File: src/rtl/eth_tx_pkg.sv
// eth_tx_pkg: controller state codes, framing constants and CRC-32 helpers shared by the TX path
package eth_tx_pkg;

    typedef enum logic [3:0] {
        ST_IDLE      = 4'd0,
        ST_PREAMBLE  = 4'd1,
        ST_SFD       = 4'd2,
        ST_DEST_ADDR = 4'd3,
        ST_SRC_ADDR  = 4'd4,
        ST_LEN_TYPE  = 4'd5,
        ST_DATA      = 4'd6,
        ST_PAD       = 4'd7,
        ST_FCS       = 4'd8
    } tx_state_e;

    localparam logic [7:0]  PREAMBLE_BYTE = 8'h55;
    localparam logic [7:0]  SFD_BYTE      = 8'hD5;
    localparam logic [31:0] CRC_POLY      = 32'hEDB8_8320;
    localparam logic [31:0] CRC_INIT      = 32'hFFFF_FFFF;
    localparam int          FCS_DIBITS    = 16;

    // one reflected CRC step for a single serial bit
    function automatic logic [31:0] crc_bit(input logic [31:0] c, input logic b);
        return (c >> 1) ^ ((c[0] ^ b) ? CRC_POLY : 32'h0);
    endfunction

    // byte i of a 48-bit MAC, byte 0 being bits 47:40
    function automatic logic [7:0] mac_byte(input logic [47:0] v, input logic [4:0] i);
        return 8'((v << {i, 3'b000}) >> 40);
    endfunction

endpackage

File: src/rtl/eth_crc32_d2.sv
// eth_crc32_d2: combinational reflected CRC-32 next state for one dibit, bit 0 first
module eth_crc32_d2
    import eth_tx_pkg::*;
(
    input  logic [31:0] crc_in,
    input  logic [1:0]  d,
    output logic [31:0] crc_out
);

    assign crc_out = crc_bit(crc_bit(crc_in, d[0]), d[1]);

endmodule

File: src/rtl/eth_tx_dibit.sv
// eth_tx_dibit: RMII dibit transmit datapath driven by the TX controller state; ETH_TX_IFG_EN adds an inter-frame gap on Tx_Ready
module eth_tx_dibit
    import eth_tx_pkg::*;
#(
    parameter logic [47:0] pDest_Addr  = 48'hFF_FF_FF_FF_FF_FF,
    parameter logic [47:0] pSrc_Addr   = 48'h02_00_00_00_00_01,
    parameter logic [15:0] pLen_Type   = 16'h0800,
    parameter int          pIfg_Cycles = 48
) (
    input  logic        Clk,
    input  logic        Rst_n,
    input  logic [3:0]  Tx_Ctrl_FSM_State,
    input  logic        Crc_En,
    input  logic [7:0]  Fifo_Data,
    input  logic        Fifo_Valid,
    output logic [1:0]  Txd,
    output logic        Tx_En,
    output logic        Tx_Ready,
    output logic        Frame_Done,
    output logic        Underrun,
    output logic [15:0] Frame_Cnt
);

    localparam int GW = $clog2(pIfg_Cycles + 1);

    logic [3:0]    st, state_q;
    logic [6:0]    dcnt_q, dc;
    logic [4:0]    idx;
    logic [1:0]    dib, txd_d;
    logic [31:0]   crc_q, crc_nx, crc_d;
    logic [7:0]    buf_q, data_q, data_byte, cur_byte;
    logic          full_q, xfer, tx_en_d, crc_upd, done_d;
    logic [GW-1:0] gap_q;

    assign st = Tx_Ctrl_FSM_State;

    eth_crc32_d2 u_crc (
        .crc_in (crc_q),
        .d      (txd_d),
        .crc_out(crc_nx)
    );

    // next dibit, CRC and payload transfer from the controller state and dibit position
    always_comb begin
        dc        = (st != state_q) ? 7'd0 : dcnt_q + 7'd1;
        idx       = dc[6:2];
        dib       = dc[1:0];
        xfer      = (st == ST_DATA) && (dib == 2'd0);
        data_byte = xfer ? (full_q ? buf_q : 8'h00) : data_q;
        cur_byte  = (st == ST_PREAMBLE)  ? PREAMBLE_BYTE :
                    (st == ST_SFD)       ? SFD_BYTE :
                    (st == ST_DEST_ADDR) ? mac_byte(pDest_Addr, idx) :
                    (st == ST_SRC_ADDR)  ? mac_byte(pSrc_Addr, idx) :
                    (st == ST_LEN_TYPE)  ? ((idx == 5'd0) ? pLen_Type[15:8] : pLen_Type[7:0]) :
                    (st == ST_DATA)      ? data_byte : 8'h00;
        tx_en_d   = (st >= ST_PREAMBLE) && (st <= ST_FCS);
        txd_d     = !tx_en_d ? 2'b00 : (st == ST_FCS) ? ~crc_q[1:0] : cur_byte[{dib, 1'b0} +: 2];
        crc_upd   = Crc_En && (st >= ST_DEST_ADDR) && (st <= ST_PAD);
        crc_d     = (st == ST_IDLE) ? CRC_INIT : (st == ST_FCS) ? (crc_q >> 2) : crc_upd ? crc_nx : crc_q;
        done_d    = (st == ST_FCS) && (dc == 7'(FCS_DIBITS - 1));
    end

    // output, CRC, dibit counter and payload buffer registers
    always_ff @(posedge Clk or negedge Rst_n) begin
        if (!Rst_n) begin
            state_q    <= ST_IDLE;
            dcnt_q     <= '0;
            crc_q      <= CRC_INIT;
            Txd        <= 2'b00;
            Tx_En      <= 1'b0;
            Frame_Done <= 1'b0;
            Frame_Cnt  <= '0;
            Underrun   <= 1'b0;
            buf_q      <= '0;
            full_q     <= 1'b0;
            data_q     <= '0;
        end else begin
            state_q    <= st;
            dcnt_q     <= dc;
            crc_q      <= crc_d;
            Txd        <= txd_d;
            Tx_En      <= tx_en_d;
            Frame_Done <= done_d;
            Frame_Cnt  <= Frame_Cnt + {15'd0, done_d};
            full_q     <= Fifo_Valid || (full_q && !xfer);
            if (Fifo_Valid)
                buf_q <= Fifo_Data;
            if (xfer)
                data_q <= data_byte;
            if ((st == ST_PREAMBLE) && (state_q != ST_PREAMBLE))
                Underrun <= 1'b0;
            else if (xfer && !full_q)
                Underrun <= 1'b1;
        end
    end

`ifdef ETH_TX_IFG_EN
    // gap counter loaded when the controller returns from FCS to IDLE
    always_ff @(posedge Clk or negedge Rst_n) begin
        if (!Rst_n)
            gap_q <= '0;
        else if ((state_q == ST_FCS) && (st == ST_IDLE))
            gap_q <= GW'(pIfg_Cycles);
        else if (gap_q != '0)
            gap_q <= gap_q - GW'(1);
    end
`else
    assign gap_q = '0;
`endif

    assign Tx_Ready = (state_q == ST_IDLE) && (gap_q == '0);

endmodule
File: config.mk
export PLATFORM = ihp-sg13g2
export DESIGN_NAME = eth_tx_dibit
export DESIGN_NICKNAME = d
export VERILOG_FILES = /design/src/rtl/eth_tx_pkg.sv /design/src/rtl/eth_crc32_d2.sv /design/src/rtl/eth_tx_dibit.sv
export SDC_FILE = /design/constraint.sdc
export NUM_CORES = 1
export LEC_CHECK = 0
export ABC_AREA = 1
export BUFFER_PORTS_ARGS = -buffer_cell sg13g2_buf_2
export CAP_MARGIN = 20
export CORE_MARGIN = 20
export CORE_UTILIZATION = 56
export DETAILED_ROUTE_END_ITERATION = 16
export PLACE_DENSITY = 0.89
export SLEW_MARGIN = 10
export SYNTH_ARGS = -nofsm -noshare
export SYNTH_HDL_FRONTEND = slang
export SYNTH_SLANG_ARGS = --single-unit
File: constraint.sdc
create_clock -name Clk -period 2.17 [get_ports Clk]
set_input_delay 0.217 -clock Clk [delete_from_list [all_inputs] [get_ports Clk]]
set_output_delay 0.217 -clock Clk [all_outputs]
set_load 0.01 [all_outputs]
==> qor.yml, run 1 <==
global_routing:
  grt_max_degree: 17
  grtUsagemetal2: 0.189
  metal4_usage: 0.000790
  grt_overflow: 0
  grt_busiest_layer: "Metal2"
  grt_pass1_vias: 3016
  grtUsageTotal: 0.0695
  metal3_usage: 0.0990
  antenna_found_initial: 0
  grt_pass1_wl_um: 18400
synth:
  ys_seq_area_frac: 0.570
  synth-seq-cells: 81
  syn_area_per_cell_sq_um: 16.9
  synth.cell_area_sq_um: 6970
  yosys_warnings: 1
  syn_nets: 429
  synth_largest_area_cell: "dfrbpq_1"
  netlist.area_leader.share: 0.570
  synth_area_leaders: "dfrbpq_1, nand2_1, o21ai_1"
  ys_types: 25
  syn_inst: 413
clock_tree:
  cts-root-buf: "buf_4"
  cts_num_sinks: 81
  cts_tree: "built"
  clkTransAtPathRegs_ns: 0.04
  cts.path.max_buffers: 2
  cts_made_buffers: 17
  htree_levels: 4
  clk_latency_ns: 0.35
placed_design:
  hpwl_um: 8610
  gp_congestion: 0.496
  port_buffers: 37
  place_area_sq_um: 7540
  pre_cts_ws_ns: -0.0404
sta:
  setup-tns-final_ns: -0.199
  setup_viol: 6
  finalClockSkew_ns: 0.00796
  slew_headroom: 0.890
  min_period_ns: 2.22
  finalCritPeriodShare: 1.03
  tightest_slew_ns: 0.276
  fin_ws_ns: -0.0550
  hold_viol_final: 0
  slew_viol_final: 0
  grt_setup_unrepaired: "true"
  drv_fanout: 1
  fmax_ghz: 0.449
die:
  die_height_um: 152
  die_x_um: 152
  core_area_sq_um: 11800
  taps: 0
  io_pins: 38
  die_area_sq_um: 23000
  start_util: 0.591
  num_rows: 28
critical_path:
  r2r_cells: 19
  slowest_delay_ns: 0.21
  crit_family: "simple AND/OR/NAND/NOR gates"
  critical_path_depth: 19
  crit_buf_inv: 5
  regToRegSetupSlack_ns: -0.05
  criticalPathCategory: "flip-flop to flip-flop"
  worstPathArrival_ns: 2.44
  critPathRequiredTime_ns: 2.38
  end_kind: "flip-flop"
  r2r_end: "crc_q[8]"
  worstPathMaxFanout: 4
  crit-reg2reg-launch: "state_q[0]"
  crit_slowest_cell: "dfrbpq_1"
  crit_chain: "xnor2_1 -> nand2_1 -> nor2_2 -> buf_1 -> buf_1 -> nand3_1 -> nand2_2 -> nor2_2 -> inv_1 -> a21oi_2 -> nor4_2 -> nand2_1 -> xnor2_1 -> buf_2 -> nand2_2 -> buf_1 -> nand3_1 -> nand3_1 -> o21ai_1"
  start_kind: "flip-flop"
power:
  clkPwrFrac: 0.240
  intPower_mw: 3.28
  power_frac_seq: 0.611
  swShare: 0.211
  ir_drop_mv: 4.58
  p_comb_frac: 0.150
  switching_power_uw: 876
  power_density_nw_per_um2: 492
  power.leakage_nw: 276
route:
  drc_errors: 0
  first_pass_iters: 5
  via_count: 3363
  drt-initial-drc-count: 203
  ant_nets: 0
  vias_per_cell: 5.99
  post_drt_wl_per_cell_um: 23.8
  routed_wl_um: 13400
status:
  status: "complete, but fails checks"
  violations: "fanout limit, setup timing"
worst_hold_path:
  whs_endpoint: "state_q[1]"
  min_path_cells: 1
  min_path_type: "primary input to flip-flop"
  min_from: "Tx_Ctrl_FSM_State[1]"
layout:
  n_antenna_cell: 0
  final_layout_size_suffix_gt1_frac: 0.164
  syn2layout_area_growth_pct: 21.3
  fin_nets: 564
  fin_area_sq_um: 8450
job:
  maxCapViolations: 0
power by group through the flow:
stage	logic (mW)	registers (mW)	clock network (mW)
after floorplan	0.413	2.53	0
after global placement	0.544	2.55	0
after detailed placement	0.566	2.56	0
after CTS	0.579	2.54	0.991
after global routing	0.687	2.56	1.06
final	0.622	2.54	0.996
worst max path at each step:
stage,to,startpoint,slack (ns)
2_1_floorplan,Frame_Cnt[15],Tx_Ctrl_FSM_State[0],0.26
3_3_place_gp,crc_q[26],Tx_Ctrl_FSM_State[1],0.07
3_5_place_dp,Frame_Cnt[15],Tx_Ctrl_FSM_State[0],-0.04
4_1_cts,Frame_Cnt[15],dcnt_q[1],0.004
5_1_grt,crc_q[29],state_q[2],-0.18
6_report,crc_q[8],state_q[0],-0.05
logic make-up after synthesis:
logic type                count (synthesis)  synth area share
xor gates and xnor gates                 33            0.0687
and+or+nand+nor                         161             0.200
DFF                                      81             0.570
buffers and inverters                    73            0.0648
muxes                                     8            0.0208
AOI/OAI and AO/OA                        57            0.0760
final cells by class:
type,instances,area [sq um]
clock inverter,15,81.6
timing repair buffer,128,1080
inverter,61,332
fill,465,3340
sequential,81,3970
clock buffer,17,392
multi-input combinational,259,2590
flip-flops by register name, summed over array words and instances (netlist names), 2 cells and up:
| signal | count |
|---|---|
| Frame_Cnt | 16 |
| Txd | 2 |
| buf_q | 8 |
| crc_q | 32 |
| data_q | 8 |
| dcnt_q | 7 |
| state_q | 4 |
cells in the mapped netlist:
| master | instances |
|---|---|
| nand2b_1 | 4 |
| xor2_1 | 13 |
| nor2_2 | 2 |
| nand4_1 | 8 |
| buf_2 | 1 |
| a21o_1 | 2 |
| nor2b_2 | 1 |
| nand3_1 | 39 |
| nor3_2 | 7 |
| nor4_1 | 4 |
| mux2_1 | 8 |
| nand2_1 | 66 |
| o21ai_1 | 43 |
| nand2_2 | 3 |
| a21oi_1 | 11 |
| nor3_1 | 3 |
| xnor2_1 | 20 |
| buf_1 | 8 |
| dfrbpq_1 | 81 |
| inv_1 | 61 |
| nor2b_1 | 6 |
| buf_4 | 2 |
| nor2_1 | 18 |
| a21oi_2 | 1 |
| buf_8 | 1 |
placed cells by master (no fill, tap or decap):
cell           Yosys  layout
o21ai_1           43      43
nor2b_2            1       1
inv_1             61      76
buf_4              2       5
nand2_2            3       6
nor3_1             3       2
dfrbpq_2           0       2
xnor2_1           20      20
nor2_1            18      18
dfrbpq_1          81      79
a21o_1             2       2
nand2b_1           4       4
buf_2              1      46
nor3_2             7       8
xor2_1            13      13
a21oi_1           11       9
nor4_2             0       1
dlygate4sd3_1      0       1
buf_8              1      18
nand3_1           39      39
nor4_1             4       3
buf_1              8      75
nor2_2             2       2
nand2_1           66      63
a21oi_2            1       3
mux2_1             8       8
nor2b_1            6       6
nand4_1            8       8
worst reg2reg max path: cells and delay by family, from the launching register on:
family | cells | stage delay, ns
AOI/OAI and AO/OA | 2 | 0.14
xor gates and xnor gates | 2 | 0.31
buffers and inverters | 5 | 0.52
DFF | 1 | 0.21
and+or+nand+nor | 10 | 0.93
metal layers:
metal | routed length (um) | share of wire | vias up
Metal5 | 9 | 0.00067 | -
Metal4 | 1050 | 0.078 | 2
Metal3 | 4930 | 0.37 | 173
Metal2 | 7380 | 0.55 | 1505
Metal1 | - | - | 1683
per-stage QoR:
step	utilization	hold slack (ns)	total power, mW	cells
CTS	0.683	0.00409	4.11	518
finish	0.717	0.0168	4.16	561
floorplan	-	0.249	2.94	413
detailed placement	0.640	0.279	3.13	483
global route	0.717	-0.00545	4.30	561
global placement	0.640	0.277	3.09	483
timing repair:
item | in CTS | in global routing
resized for setup | 0 | 16
setup endpoints to repair | 3 | 26
hold buffers | 0 | 1
hold endpoints to repair | 0 | 1
setup buffers | 3 | 43
pin swaps | 2 | 18
Note: power is estimated with default switching activity, not from simulation.
==> run 2, diff against run 1 <==
- ABC_AREA: 1 -> 0
- TNS_END_PERCENT: unset -> 100
==> run 2 against run 1 <==
Critical endpoint is now crc_q[27]. Combinational power is 3% lower. The flow finishes with violations (fanout limit). Worst hold slack better by 0.053 ns. Synthesized area is 0.18% higher. Synthesized cell count is 10% lower. Global-route usage is 0.24 points lower. Setup slack better by 0.13 ns. Final area is 7.3% lower. Total power is 2.2% lower. Largest cell class unchanged. Maximum frequency is 6.1% higher. Count of clock-buffer cells in the layout stayed put.
==> qor.yml, run 2 <==
clock_tree:
  clkTransAtPathRegs_ns: 0.03
  cts-root-buf: "buf_4"
  cts.path.max_buffers: 2
  cts_num_sinks: 80
  cts_made_buffers: 17
  htree_levels: 4
  clk_latency_ns: 0.34
  cts_tree: "built"
die:
  start_util: 0.592
  core_area_sq_um: 11800
  die_area_sq_um: 23000
  taps: 0
  io_pins: 38
  die_x_um: 152
  die_height_um: 152
  num_rows: 28
sta:
  drv_fanout: 1
  fmax_ghz: 0.477
  finalCritPeriodShare: 0.967
  grt_setup_unrepaired: "false"
  setup-tns-final_ns: 0
  hold_viol_final: 0
  tightest_slew_ns: 0.341
  finalClockSkew_ns: 0.00461
  slew_headroom: 0.864
  setup_viol: 0
  slew_viol_final: 0
  min_period_ns: 2.10
synth:
  synthTopCellsByCount: "dfrbpq_1, nand2_1, xor2_1"
  ys_types: 32
  syn_inst: 370
  syn_nets: 386
  ys_seq_area_frac: 0.562
  netlist.area_leader.share: 0.562
  syn_area_per_cell_sq_um: 18.9
  yosys_warnings: 1
  ys.flop_type: "dfrbpq_1"
  synth_largest_area_cell: "dfrbpq_1"
  synth.cell_area_sq_um: 6980
  synth_area_leaders: "dfrbpq_1, xor2_1, nand2_1"
  synth_most_common_cell: "dfrbpq_1"
  synth-seq-cells: 80
layout:
  n_antenna_cell: 0
  top_register: "crc_q"
  final_layout_size_suffix_gt1_frac: 0.146
  layout_commonest_cell: "dfrbpq_1"
  fin_area_sq_um: 7830
  largest_register_ffs: 32
  syn2layout_area_growth_pct: 12.2
  layoutNonFillerInstCount: 444
  fill_cells: 534
  fin_nets: 462
  layout_common_cells: "dfrbpq_1, nand2_1, buf_2"
  reg_top3: "crc_q: 32 flops, Frame_Cnt: 16 flops, buf_q: 8 flops"
route:
  post_drt_wl_per_cell_um: 24.8
  routed_wl_um: 11000
  via_count: 2792
  first_pass_iters: 4
  drt-initial-drc-count: 154
  ant_nets: 0
  drc_errors: 0
  vias_per_cell: 6.29
critical_path:
  r2r_end: "crc_q[27]"
  crit_slowest_cell: "dlygate4sd3_1"
  critPathRequiredTime_ns: 2.38
  criticalPathCategory: "primary input to flip-flop"
  slowest_delay_ns: 0.36
  worstPathMaxFanout: 8
  crit_buf_inv: 5
  end_kind: "flip-flop"
  crit_chain: "dlygate4sd3_1 -> buf_2 -> xnor2_1 -> nand4_1 -> buf_1 -> buf_2 -> nor4_1 -> nor4_2 -> and3_1 -> o21ai_1 -> buf_1 -> xor2_1 -> o21ai_1"
  regToRegSetupSlack_ns: 0.21
  worstPathArrival_ns: 2.31
  r2r_cells: 11
  crit-reg2reg-launch: "state_q[3]"
  start_kind: "primary input"
  crit_family: "buffers and inverters"
placed_design:
  port_buffers: 37
  hpwl_um: 8180
  gp_congestion: 0.519
  dp_cells: 424
  place_area_sq_um: 7390
power:
  intPower_mw: 3.26
  swShare: 0.198
  clkPwrFrac: 0.227
  power_frac_seq: 0.624
  p_comb_frac: 0.148
  power.leakage_nw: 304
  switching_power_uw: 805
  ir_drop_mv: 3.89
  power_density_nw_per_um2: 520
global_routing:
  metal4_usage: 0.00158
  grtUsagemetal2: 0.170
  grt_max_degree: 17
  grt_pass1_vias: 2774
  grt_overflow: 0
  antenna_found_initial: 0
  grtUsageTotal: 0.0671
  metal3_usage: 0.104
  grt_pass1_wl_um: 17800
  grt_busiest_layer: "Metal2"
worst_hold_path:
  min_path_cells: 2
  min_path_type: "primary input to flip-flop"
  whs_endpoint: "buf_q[4]"
  min_from: "Fifo_Data[4]"
status:
  violations: "fanout limit"
  status: "complete, but fails checks"
job:
  maxCapViolations: 0
==> run 2: how the worst max path moves through the flow <==
stage | from | end | slack (ns) | cells after the start
after floorplan | Tx_Ctrl_FSM_State[1] | crc_q[14] | 0.34 | 12
after global placement | Tx_Ctrl_FSM_State[0] | crc_q[8] | 0.17 | 11
after detailed placement | Tx_Ctrl_FSM_State[0] | crc_q[8] | 0.11 | 11
after CTS | Tx_Ctrl_FSM_State[1] | crc_q[8] | 0.09 | 12
after global routing | Tx_Ctrl_FSM_State[1] | crc_q[5] | 0.02 | 12
final | Tx_Ctrl_FSM_State[1] | crc_q[27] | 0.07 | 13
==> run 2: what timing repair did <==
item	in CTS	in global routing
setup buffers	0	0
gates resized for setup	0	1
setup endpoints to repair	0	5
endpoints found under the hold margin	2	1
hold buffers	2	1
==> run 2: metal layers <==
metal | part of all wire | wire (um)
Metal2 | 0.51 | 5650
Metal4 | 0.031 | 342
Metal3 | 0.46 | 5020
Metal5 | 0.00027 | 3
==> run 2: stage by stage <==
step | utilization | hold slack, ns | worst slack (ns) | total power, mW
global route | 0.664 | 0.0427 | 0.0178 | 4.22
CTS | 0.663 | 0.00816 | 0.0900 | 4.08
detailed placement | 0.627 | 0.278 | 0.108 | 3.14
floorplan | - | 0.249 | 0.336 | 3.01
finish | 0.664 | 0.0701 | 0.0723 | 4.07
global placement | 0.627 | 0.272 | 0.170 | 3.11
==> run 2: layout make-up <==
cell class | instances | area (sq um) | area share
sequential | 80 | 3920 | 0.501
clock buffer | 17 | 392 | 0.0501
inverter | 13 | 70.8 | 0.00904
multi-input combinational | 256 | 2780 | 0.355
timing repair buffer | 78 | 670 | 0.0855
==> run 2: logic make-up (layout without fill, tap and decap cells) <==
logic type                after synthesis  count (layout)  share of synthesized area
muxes                                  12              12                     0.0312
DFF                                    80              80                      0.562
buffers and inverters                  34             108                     0.0406
and+or+nand+nor                       132             132                      0.171
xor gates and xnor gates               53              53                      0.110
AOI/OAI and AO/OA                      59              59                     0.0857
==> run 2: power by group through the flow <==
| stage | clock network, mW | logic, mW | registers, mW |
|---|---|---|---|
| 6_report | 0.925 | 0.603 | 2.54 |
| 5_1_grt | 1.00 | 0.661 | 2.56 |
| 4_1_cts | 0.944 | 0.600 | 2.54 |
| 3_5_place_dp | 0 | 0.586 | 2.56 |
| 3_3_place_gp | 0 | 0.563 | 2.55 |
| 2_1_floorplan | 0 | 0.488 | 2.52 |
